`config.mk`:
```
export PLATFORM = asap7
export DESIGN_NAME = counter_serializer
export DESIGN_NICKNAME = d
export VERILOG_FILES = /design/src/rtl/counter_serializer.sv
export SDC_FILE = /design/constraint.sdc
export NUM_CORES = 1
export LEC_CHECK = 0
export BUFFER_PORTS_ARGS = -buffer_cell BUFx3_ASAP7_75t_R
export CAP_MARGIN = 20
export CORE_MARGIN = 1.2
export CORE_UTILIZATION = 40
export CORNER = TC
export DETAILED_ROUTE_END_ITERATION = 8
export SLEW_MARGIN = 0
export SYNTH_ARGS = -nofsm -noshare
export SYNTH_HDL_FRONTEND = slang
export SYNTH_SLANG_ARGS = --single-unit
```
`constraint.sdc`:
```
# times in ps, capacitances in fF
create_clock -name clk -period 443 [get_ports clk]
set_input_delay 66.45 -clock clk [delete_from_list [all_inputs] [get_ports clk]]
set_output_delay 66.45 -clock clk [all_outputs]
set_load 5 [all_outputs]
```
`src/rtl/counter_serializer.sv`:
```
// counter_serializer: queues each changed counter sample in a FIFO and sends it as an 8N1 serial frame
module counter_serializer #(
   parameter int CLKS_PER_BIT = 4,
   parameter int FIFO_DEPTH   = 4
) (
   input  logic                        clk,
   input  logic                        rst,
   input  logic [7:0]                  inCounter,
   input  logic                        inEnable,
   output logic                        outTx,
   output logic                        outBusy,
   output logic [$clog2(FIFO_DEPTH):0] outLevel,
   output logic [7:0]                  outDropped
);
   localparam int AW = $clog2(FIFO_DEPTH);
   localparam logic [7:0] LAST_CLK = 8'(CLKS_PER_BIT - 1);
   localparam logic [AW:0] DEPTH_L = (AW + 1)'(FIFO_DEPTH);
   typedef enum logic [1:0] {IDLE, START, DATA, STOP} state_t;
   state_t        state_q, state_d;
   logic [7:0]    prev_value_q;
   logic          prev_valid_q;
   logic [7:0]    mem_q [FIFO_DEPTH];
   logic [AW-1:0] wr_ptr_q, rd_ptr_q;
   logic [AW:0]   level_q, level_d;
   logic [7:0]    dropped_q, dropped_d;
   logic [7:0]    shift_q, shift_d;
   logic [2:0]    bit_cnt_q, bit_cnt_d;
   logic [7:0]    clk_cnt_q, clk_cnt_d;
   logic          tx_q, tx_d;
   logic          push_req, full, pop, push, drop, bit_done;
   assign push_req = inEnable && (!prev_valid_q || inCounter != prev_value_q);
   assign full     = level_q == DEPTH_L;
   assign pop      = state_q == IDLE && level_q != '0;
   // a pop on the same edge frees a slot, so a push into a full FIFO is still accepted
   assign push     = push_req && (!full || pop);
   assign drop     = push_req && full && !pop;
   assign bit_done = clk_cnt_q == LAST_CLK;
   assign level_d   = level_q + {{AW{1'b0}}, push} - {{AW{1'b0}}, pop};
   assign dropped_d = (drop && dropped_q != 8'hFF) ? dropped_q + 8'd1 : dropped_q;
   always_comb begin
      state_d   = state_q;
      shift_d   = shift_q;
      bit_cnt_d = bit_cnt_q;
      clk_cnt_d = bit_done ? '0 : clk_cnt_q + 8'd1;
      tx_d      = tx_q;
      case (state_q)
         IDLE: begin
            clk_cnt_d = '0;
            if (pop) begin
               state_d   = START;
               shift_d   = mem_q[rd_ptr_q];
               bit_cnt_d = '0;
               tx_d      = 1'b0;
            end
         end
         START: begin
            if (bit_done) begin
               state_d = DATA;
               tx_d    = shift_q[0];
            end
         end
         DATA: begin
            if (bit_done) begin
               state_d   = bit_cnt_q == 3'd7 ? STOP : DATA;
               shift_d   = shift_q >> 1;
               bit_cnt_d = bit_cnt_q + 3'd1;
               tx_d      = bit_cnt_q == 3'd7 ? 1'b1 : shift_q[1];
            end
         end
         STOP: begin
            if (bit_done) begin
               state_d = IDLE;
               tx_d    = 1'b1;
            end
         end
         default: begin
            state_d = IDLE;
            tx_d    = 1'b1;
         end
      endcase
   end
   always_ff @(posedge clk) begin
      if (rst) begin
         state_q      <= IDLE;
         prev_value_q <= '0;
         prev_valid_q <= 1'b0;
         wr_ptr_q     <= '0;
         rd_ptr_q     <= '0;
         level_q      <= '0;
         dropped_q    <= '0;
         shift_q      <= '0;
         bit_cnt_q    <= '0;
         clk_cnt_q    <= '0;
         tx_q         <= 1'b1;
      end else begin
         state_q      <= state_d;
         if (inEnable) prev_value_q <= inCounter;
         prev_valid_q <= inEnable;
         if (push) wr_ptr_q <= wr_ptr_q + AW'(1);
         if (pop) rd_ptr_q <= rd_ptr_q + AW'(1);
         level_q      <= level_d;
         dropped_q    <= dropped_d;
         shift_q      <= shift_d;
         bit_cnt_q    <= bit_cnt_d;
         clk_cnt_q    <= clk_cnt_d;
         tx_q         <= tx_d;
      end
   end
   always_ff @(posedge clk) begin
      if (!rst && push) mem_q[wr_ptr_q] <= inCounter;
   end
   assign outTx      = tx_q;
   assign outBusy    = state_q != IDLE;
   assign outLevel   = level_q;
   assign outDropped = dropped_q;
endmodule

```
; ---- Word-level counts from Yosys, hierarchy flattened
; Memories as Yosys holds them, arrays and structs flattened. A register that Yosys moved wholly into a read port is not among the register bits.
; Cells that the tools add are included.
[totals]
out_inout_bits = 13
inputBits = 11
memories = 1
register_bits = 46
ramBits = 32
[mem_list]
columns = name, words, width, read_ports, rd_ports_with_merged_regs, wr, line_no
row1 = mem_q, 4, 8, 1, 1, 1, 22  ; logic [7:0] mem_q [FIFO_DEPTH];
[op_classes]
muxes = 22
n_eq_ne = 12
reduce_logical = 20
n_addsub = 7
[op_table]
columns = operator, count
row1 = $add A8 B1 Y8 const B, 2
row2 = $mux W8, 2
row3 = $pmux W8 S2, 1
row4 = $mux W2, 6
row5 = $eq A8 B2 Y1 const B, 1
row6 = $mux W1, 8
row7 = $ne A2 B2 Y1 const B, 4
row8 = $ne A8 B8 Y1, 1
row9 = $ne A8 B8 Y1 const B, 1
row10 = $pmux W2 S4, 1
row11 = $logic_and A1 B1 Y1, 7
row12 = $eq A3 B3 Y1 const B, 2
row13 = $mux W3, 2
row14 = $pmux W3 S2, 1
row15 = $add A2 B1 Y2 const B, 2
row16 = $eq A2 B2 Y1 const B, 2
row17 = $logic_not A1 Y1, 4
row18 = $pmux W1 S4, 1
row19 = $reduce_and A4 Y1, 1
row20 = $reduce_bool A2 Y1, 2
row21 = $add A3 B1 Y3, 1
row22 = $add A3 B1 Y3 const B, 1
row23 = $reduce_and A3 Y1, 1
row24 = $reduce_bool A3 Y1, 1
row25 = 5 further kinds, 6

; ---- Depth between registers and ports, before layout
; Gate-level depths: netlist (run 1).
[logic_depth]
depth_word = 7
depth_mapped = 11
mapped_depth_nobuf = 10

; ---- Worst setup path after synthesis (run 1)
; OpenSTA, ideal clock, no wires.
[synth_timing]
path_type = in2reg
from = in inCounter[7]
to = reg level_q[2], in the netlist outLevel[2]
t_required_ps = 425.5
arrival_ps = 338.6
setup_slack_ps = 86.9
path_stages = 10
path_cell_list = BUFx4f -> AND2x2 -> OR5x1 -> OR3x1 -> AO22x1 -> NAND2x1 -> FAx1 -> XNOR2x2 -> XNOR2x2 -> AND2x2
[synth_between]
elab_chain_cells = 6
[synth_rtl]
columns = element, line_no
row1 = "start, declared", 8  ; input logic [7:0] inCounter,
row2 = $ne A8 B8 Y1, 31  ; assign push_req = inEnable && (!prev_valid_q || inCounter != prev_value_q);
row3 = $logic_or A1 B1 Y1, 31
row4 = $logic_and A1 B1 Y1, 31
row5 = $logic_and A1 B1 Y1, 35  ; assign push = push_req && (!full || pop);
row6 = $add A3 B1 Y3, 38  ; assign level_d = level_q + {{AW{1'b0}}, push} - {{AW{1'b0}}, pop};
row7 = $sub A3 B1 Y3, 38
row8 = "end signal, assigned", 101  ; level_q <= level_d;
row9 = "end, declared", 24  ; logic [AW:0] level_q, level_d;
; No other way between the ends.
; A chain may end at the register's enable or synchronous reset.

; ---- Final worst setup path (run 1)
[layout_timing]
from = reg state_q[0]
to = reg level_q[2], in the netlist outLevel[2]
[layout_between]
elab_chain_cells = 6
[layout_rtl]
columns = element, line_no
row1 = "start, declared", 19  ; state_t state_q, state_d;
row2 = "start signal, assigned", 96  ; state_q <= state_d;
row3 = $logic_not A2 Y1 *, 33  ; assign pop = state_q == IDLE && level_q != '0;
row4 = $logic_and A1 B1 Y1 *, 33
row5 = $logic_or A1 B1 Y1, 35
row6 = $logic_and A1 B1 Y1, 35
row7 = $add A3 B1 Y3, 38
row8 = $sub A3 B1 Y3 *, 38
; Every way passes the cells marked *; elsewhere a longest branch is shown, timed or not.

==> results of run 1 <==
==> power by group through the flow <==
stage	Clock, mW	Sequential (mW)	Combinational [mW]
after floorplan	0	0.360	0.289
after global placement	0	0.369	0.313
after detailed placement	0	0.370	0.314
after global routing	0.214	0.363	0.331
final	0.206	0.359	0.313
after CTS	0.208	0.359	0.316
==> routing by layer <==
metal	wire length [µm]	up-vias	part of all wire (%)
M1	-	1601	-
M7	0	-	0
M5	31	0	2.9
M3	522	154	49
M6	0	0	0
M2	464	2135	43
M4	57	29	5.3
==> registers in the layout (all words and copies together) (netlist names), named ones only <==
| register | flops |
|---|---|
| mem_q | 32 |
| clk_cnt_q | 8 |
| outDropped | 8 |
| prev_value_q | 8 |
| shift_q | 8 |
| bit_cnt_q | 3 |
| outLevel | 3 |
| rd_ptr_q | 2 |
| state_q | 2 |
| wr_ptr_q | 2 |
| outTx | 1 |
| prev_valid_q | 1 |
==> cells by family (layout without fill, tap and decap cells) <==
family | Yosys count | count (layout) | synth area share (%)
buffers and inverters | 85 | 101 | 9.18
AO/OA/AOI/OAI | 130 | 130 | 25.3
adder cells (fa/ha/maj) | 1 | 1 | 0.340
XOR/XNOR | 10 | 10 | 2.67
AND/OR/NAND/NOR | 152 | 152 | 23.7
flip-flops | 80 | 80 | 38.9
==> cells in the mapped netlist (9+ instances only) <==
library cell / instances / area (µm²)
DFFHQNx1: 80 / 23.3
INVx1: 55 / 2.41
AND3x1: 37 / 3.24
AO21x1: 33 / 2.89
NAND2x1: 28 / 2.45
NOR2x1: 21 / 1.84
OA211x2: 20 / 2.33
OA21x2: 19 / 1.94
AO21x2: 17 / 1.74
BUFx2: 17 / 1.24
OR3x1: 16 / 1.40
AND2x2: 13 / 1.14
AOI21x1: 10 / 1.17
OR2x2: 9 / 0.787
==> area by class of cell <==
cell class                 instances  area (µm²)
fill                             738        80.0
inverter                          56        2.49
tap                               88        2.57
multi-input combinational        293        31.2
sequential                        80        23.3
timing repair buffer              29        2.54
clock buffer                      16        2.83
==> stage by stage <==
stage | std cells | util, % | power [mW]
CTS | 562 | 44.8 | 0.883
global placement | 546 | 42.9 | 0.682
global route | 562 | 44.8 | 0.908
finish | 562 | 44.8 | 0.878
floorplan | 458 | - | 0.649
detailed placement | 546 | 42.9 | 0.684
==> worst paths after layout <==
| path | startpoint | end | slack [ps] | cells after the start |
|---|---|---|---|---|
| max reg2reg | state_q[0] | outLevel[2] | 72 | 9 |
| min | inEnable | prev_valid_q | 24 | 2 |
| min reg2reg | shift_q[6] | shift_q[6] | 66 | 2 |
| max | state_q[0] | outLevel[2] | 72 | 9 |
==> results.md, run 1 <==
* IO Pins at 24
* Avg WL per Cell at 1.91 µm
* Area grow syn2layout at 8.18%
* Max Cap Viol at 0
* Postcts setup bufs at 0
* P_sw at 0.270 mW
* Port bufs at 23
* Post-synthesis cell type count at 38
* Row count at 44
* FF+latch count, synth at 80
* Clock Tree Buf Depth at 2
* CP cell instances: AND2x4 > OR4x1 > AND3x1 > AO22x1 > NAND2x1 > FAx1 > XNOR2x2 > XNOR2x2 > AND2x2
* Seq/Total Area, Yosys at 38.9%
* Crit path top cell by count: XNOR2x2
* P_int at 0.608 mW
* Crit-path slowest cell: DFFHQNx1
* Cts repair resizes at 0
* Status: completed
* Synth Net Count at 470
* Yosys warns at 1
* Sequential power share at 40.9%
* Crit path buf inv count at 0
* Worst-margin pin slew at 128 ps
* Detailed Route Iter0 Violations at 115
* Starting density of the core at 41.4%
* Commonest cells after routing, fill and taps aside: DFFHQNx1, INVx1, AND3x1, AO21x1, BUFx3
* Core ar. at 145 µm²
* Pin count of the biggest net entering global routing at 33
* Post-DR vias/cell at 6.97
* Die area at 215 µm²
* CP required at 504 ps
* Worst Hold Class: in2reg
* Final worst path period share at 83.7%
* GR Util M2 at 14.7%
* Clk sinks at 80
* M4 usage at 1.39%
* Worst-skew pair later-pin latency at 65 ps
* Setup crit end kind: flip-flop
* CTS buffer count at 9
* Tmin final at 371 ps
* Fraction of registers with async set/reset at 0%
* Sw Share at 30.7%
* Clk root buf: BUFx4
* Remaining antenna violation count after routing at 0
* Post-Synthesis Cell Area at 60.0 µm²
* Htree depth at 3
* Clk pwr share at 23.4%
* Setup violators final at 0
* DR pass1 iterations at 4
* Clk slew on worst S/H paths at 25 ps
* Ys flop type: DFFHQNx1
* Avg Inst Size Synth at 0.131 µm²
* DP Worst Slack at 64.0 ps
* Leakage Power at 55.2 nW
* Clk_skew at 4.26 ps
* Final nets at 481
* Pwr Density at 13500 nW/µm²
* Die Span Y at 14.7 µm
* CTS tree: done
* Gr ovfl total at 0
* Die W at 14.7 µm
* CTS Hold Bufs at 0
* Vias post-DR at 3919
* Commonest non-fill, non-tap cell in the layout: DFFHQNx1
* CP arrival at 432 ps
* Fmax achieved at 2700 MHz
* GRT Util Overall at 6.42%
* First-pass GRT wire length at 1760 µm
* DRC errors left at 0
* Total negative slack at 0 ps
* Wirelength, routed at 1080 µm
* Detailed placer's ending HPWL at 755 µm
* Hold Violations, Final at 0
* Ant. Diodes at 0
* Final Max Slew Viols at 0
* VDD IR-drop max at 0.00288 V
* Setup CP Type: reg2reg
* Relative slew slack at 60.0%
* GRT M3 Usage at 12.6%
* Gate count of the mapped netlist at 458
* Crit Path Max Fanout at 9
* Unrepaired setup endpoints after global routing: false
* CP Launch Type: flip-flop
* Design area at 65.0 µm²
* Post-route setup slack at 72.0 ps
* Placer Congestion at 0.520
* Worst Hold Slack at 23.7 ps
* Placed Area at 62.1 µm²
* Fraction of power consumed by combinational cells at 35.7%
* GRT Max-Usage Layer: M2
* Ratio of cells with drive above 1 in the final layout at 30.8%
* Crit-path leading delay family: simple AND/OR/NAND/NOR gates
* Max stage delay on crit path at 82 ps
* Vias in the first global route at 3607
No activity file was read; power rests on OpenSTA's default activity.
==> inputs of run 2 (changes only) <==
==> constraint.sdc (replaced) <==
# times in ps, capacitances in fF
create_clock -name clk -period 380 [get_ports clk]
set_input_delay 57 -clock clk [delete_from_list [all_inputs] [get_ports clk]]
set_output_delay 57 -clock clk [all_outputs]
set_load 5 [all_outputs]
==> run 2 against run 1 <==
  * Sequential power increased by 16%
  * Via count grew 0.10%
  * Critical path type unchanged
  * Die area stayed put
  * Critical endpoint unchanged
  * Sequential cell count unchanged
  * Routed wire length grew 3.3%
  * Final cell count rose by 0.89%
==> results.md, run 2 (same netlist as run 1, synthesis figures left out) <==
* Clk sinks at 80
* Crit path top cell by count: XNOR2x2
* Die W at 14.7 µm
* Worst Hold Slack at 16.5 ps
* WL M4 at 63 µm
* Leakage Power at 54.3 nW
* Crit. Startpoint: prev_value_q[3]
* Ratio of cells with drive above 1 in the final layout at 31.5%
* Avg WL per Cell at 1.96 µm
* Fmax achieved at 2810 MHz
* Final Max Slew Viols at 0
* Setup violators final at 0
* Core ar. at 145 µm²
* Fill cell total of the finished layout at 737
* Max reg flops at 32
* CTS Hold Bufs at 0
* Commonest cells after routing, fill and taps aside: DFFHQNx1, INVx1, AND3x1, BUFx3, AO21x1
* Row count at 44
* Clk slew on worst S/H paths at 23 ps
* Setup CP Type: reg2reg
* Hold Violations, Final at 0
* CP arrival at 416 ps
* Die Span Y at 14.7 µm
* Crit Path Max Fanout at 3
* Design area at 64.5 µm²
* Cts repair resizes at 0
* Total negative slack at 0 ps
* Worst-margin pin slew at 104 ps
* Remaining antenna violation count after routing at 0
* Clock Tree Buf Depth at 2
* Htree depth at 3
* Max Cap Viol at 0
* Area grow syn2layout at 7.43%
* Max stage delay on crit path at 67 ps
* Status: completed
* IO Pins at 24
* Worst-skew pair later-pin latency at 65 ps
* Vias post-DR at 3923
* Starting density of the core at 41.4%
* M2 Wirelength at 481 µm
* Detailed Route Iter0 Violations at 89
* Setup crit end kind: flip-flop
* CP required at 440 ps
* Vias in the first global route at 3684
* Placer Congestion at 0.523
* Worst Hold Class: in2reg
* CP cell instances: XNOR2x2 > OR5x1 > OR3x1 > AO22x1 > NAND2x1 > FAx1 > XNOR2x2 > XNOR2x2 > AND2x2
* Pwr Density at 14800 nW/µm²
* Die area at 215 µm²
* Postcts setup bufs at 0
* Clk root buf: BUFx4
* First-pass GRT wire length at 1830 µm
* Detailed placer's ending HPWL at 786 µm
* CTS tree: done
* Port bufs at 23
* Placed Area at 62.7 µm²
* Wirelength, routed at 1110 µm
* Crit-path slowest cell: DFFHQNx1
* WL M3 at 535 µm
* CP Launch Type: flip-flop
* Unrepaired setup endpoints after global routing: false
* Tmin final at 356 ps
* Largest register by flop count: mem_q
* Final worst path period share at 93.6%
* DRC errors left at 0
* Final nets at 487
* Relative slew slack at 67.5%
* Clk_skew at 3.71 ps
* CTS buffer count at 9
* Pin count of the biggest net entering global routing at 40
* Commonest non-fill, non-tap cell in the layout: DFFHQNx1
* VDD IR-drop max at 0.00386 V
* GRT Util Overall at 6.71%
* Min-delay src: inEnable
* Post-DR vias/cell at 6.92
* Ant. Diodes at 0
* RR Startpoint: prev_value_q[3]
* DR pass1 iterations at 3
* Gr ovfl total at 0
## run 2: where the power goes
part,total [mW],internal (mW),switching (mW)
logic,0.373,0.189,0.184
registers,0.415,0.372,0.0430
clock network,0.168,0.0839,0.0843
total,0.957,0.645,0.311
## run 2: critical path: cells and delay by family (launching register included)
kind            cells  cell delay, ps
compound gates      1              33
flops               1              67
xor+xnor            3             108
fa+ha+maj           1              21
simple gates        4             123
## run 2: final cells by class
class,count,area [µm²],area share (%)
repair buffers,35,3.12,4.84
well taps,88,2.57,3.98
flip-flops and latches,80,23.3,36.2
clock inverters,1,0.0729,0.113
inverters,56,2.49,3.87
multi-input cells,293,31.2,48.4
clock buffers,14,1.72,2.67
## run 2: through the flow
stage                     total power, mW  instances  util (%)  setup slack (ps)
after floorplan                     0.757        458         -              33.4
after global placement              0.800        552      43.3              11.2
after detailed placement            0.803        552      43.3              8.95
after CTS                           0.963        567      44.5              23.3
after global routing                0.993        567      44.5              15.2
final                               0.957        567      44.5              24.3
## run 2: routing by layer
| layer | share of wire, % | track usage, % | up-vias |
|---|---|---|---|
| M1 | - | - | 1612 |
| M2 | 43 | 15.7 | 2145 |
| M3 | 48 | 13.0 | 133 |
| M4 | 5.7 | 1.48 | 33 |
| M5 | 2.8 | 2.53 | 0 |
| M6 | 0 | 0 | 0 |
| M7 | 0 | 0 | - |
## run 2: path summary, 6_finish.rpt
path	endpoint	slack (ps)	cells after the start
min reg2reg	shift_q[2]	64	2
max	outLevel[2]	24	9
min	prev_valid_q	17	2
max reg2reg	outLevel[2]	24	9
==> inputs of run 3 (changes only) <==
--- a/config.mk
+++ b/config.mk
@@ -7,10 +7,13 @@
 export LEC_CHECK = 0
 export BUFFER_PORTS_ARGS = -buffer_cell BUFx3_ASAP7_75t_R
 export CAP_MARGIN = 20
-export CORE_MARGIN = 1.2
+export CELL_PAD_IN_SITES_DETAIL_PLACEMENT = 0
+export CELL_PAD_IN_SITES_GLOBAL_PLACEMENT = 1
+export CORE_MARGIN = 1
 export CORE_UTILIZATION = 40
 export CORNER = TC
 export DETAILED_ROUTE_END_ITERATION = 8
+export PLACE_DENSITY_LB_ADDON = 0.1
 export SLEW_MARGIN = 0
 export SYNTH_ARGS = -nofsm -noshare
 export SYNTH_HDL_FRONTEND = slang
==> constraint.sdc (replaced) <==
# times in ps, capacitances in fF
create_clock -name clk -period 380 [get_ports clk]
set_input_delay 57 -clock clk [delete_from_list [all_inputs] [get_ports clk]]
set_output_delay 57 -clock clk [all_outputs]
set_load 0.5 [all_outputs]
==> run 3 against run 2 <==
  * Routed wire length is 1.3% higher
  * Setup slack got worse by 3.0 ps
  * Critical endpoint unchanged
  * Via count up 0.38%
  * Register-to-register slack lost 3 ps
  * Sequential power barely moved
  * Die area fell by 5.4%
  * Utilization hardly changed
==> results.md, run 3 (same netlist as run 1, synthesis figures left out) <==
* CP cell instances: XNOR2x2 > OR5x1 > OR3x1 > AO22x1 > NAND2x1 > FAx1 > XNOR2x2 > XNOR2x2 > AND2x2
* Ratio of cells with drive above 1 in the final layout at 32.2%
* Wirelength, routed at 1130 µm
* Detailed Route Iter0 Violations at 100
* Avg WL per Cell at 1.96 µm
* Leakage Power at 56.6 nW
* Worst Hold Class: in2reg
* Die W at 14.3 µm
* Setup CP Type: reg2reg
* Die area at 203 µm²
* GR Util M2 at 16.9%
* CP Launch Type: flip-flop
* Gr ovfl total at 0
* Remaining antenna violation count after routing at 0
* Max stage delay on crit path at 68 ps
* CTS buffer count at 9
* Hold Violations, Final at 0
* Ant. Diodes at 0
* Crit path buf inv count at 0
* Htree depth at 3
* Crit-path leading delay family: simple AND/OR/NAND/NOR gates
* Worst-margin pin slew at 103 ps
* Setup violators final at 0
* Clk_skew at 4.71 ps
* Crit path top cell by count: XNOR2x2
* Placed Area at 63.1 µm²
* Clk root buf: BUFx4
* Final worst path period share at 94.4%
* Pin count of the biggest net entering global routing at 33
* Clk sinks at 80
* Max reg flops at 32
* Final Non-Filler Cells at 574
* GRT Max-Usage Layer: M2
* Area grow syn2layout at 9.84%
* Total negative slack at 0 ps
* Commonest non-fill, non-tap cell in the layout: DFFHQNx1
* Starting density of the core at 40.5%
* Worst-skew pair later-pin latency at 65 ps
* Max Cap Viol at 0
* Tmin final at 359 ps
* Final Max Slew Viols at 0
* Cts repair resizes at 0
* Detailed placer's ending HPWL at 796 µm
* Tot Pwr at 1.02 mW
* Die Span Y at 14.3 µm
* M4 usage at 2.39%
* FF+latch area at 23.3 µm²
* Port bufs at 23
* Crit Path Max Fanout at 3
* Core ar. at 148 µm²
* Vias in the first global route at 3649
* Placer Congestion at 0.527
* Pwr Density at 15400 nW/µm²
* Crit-path slowest cell: DFFHQNx1
* Fill cell total of the finished layout at 779
* DR pass1 iterations at 3
* GRT Util Overall at 6.90%
* First-pass GRT wire length at 1810 µm
* Design area at 65.9 µm²
* IO Pins at 24
* Unrepaired setup endpoints after global routing: false
* Vias post-DR at 3938
* Dpl cells at 558
* CP arrival at 421 ps
* Commonest cells after routing, fill and taps aside: DFFHQNx1, INVx1, BUFx3, AND3x1, AO21x1
* Setup crit end kind: flip-flop
* Area occupied by multi-input gates at 31.2 µm²
* Post-DR vias/cell at 6.86
* Fmax achieved at 2790 MHz
* VDD IR-drop max at 0.00410 V
* Status: completed
* Postcts setup bufs at 0
* Relative slew slack at 67.9%
* Clock Tree Buf Depth at 2
* Final nets at 491
* CTS tree: done
* Clk slew on worst S/H paths at 27 ps
* GRT M3 Usage at 12.7%
* DRC errors left at 0
* Largest register by flop count: mem_q
* CP required at 443 ps
* Row count at 45
* CTS Hold Bufs at 0
==> run 3: cell types whose count changed in the layout (fill, tap and decap cells not counted), sizes merged <==
cell  delta
INV      -1
BUF      +6
==> run 3: cell type report <==
cell class / count / area share (%)
repair buffers: 39 / 5.26
multi-input cells: 293 / 47.3
inverters: 56 / 3.78
clock buffers: 16 / 4.29
flip-flops and latches: 80 / 35.4
well taps: 90 / 3.98
==> run 3: through the flow <==
stage,util (%),hold slack [ps],worst slack (ps)
after global placement,42.6,65.3,17.3
after floorplan,-,63.0,36.9
after detailed placement,42.6,64.9,14.9
final,44.5,14.0,21.3
after CTS,44.5,12.4,20.2
after global routing,44.5,9.51,12.7
==> run 3: final timing paths <==
| check | cells after the start | to | startpoint | slack (ps) |
|---|---|---|---|---|
| max reg2reg | 9 | outLevel[2] | prev_value_q[3] | 21 |
| min | 2 | prev_valid_q | inEnable | 14 |
| min reg2reg | 2 | shift_q[4] | shift_q[4] | 65 |
| max | 9 | outLevel[2] | prev_value_q[3] | 21 |
==> run 3: power by group <==
part           switching (mW)  total, mW  internal, mW
logic                   0.173      0.363         0.190
registers              0.0432      0.415         0.372
clock network          0.0898      0.240         0.150
total                   0.306       1.02         0.712
==> run 3: layer usage <==
layer	routed length [µm]	share of wire, %
M6	0	0
M7	0	0
M5	23	2.0
M2	522	46
M3	522	46
M4	57	5.1
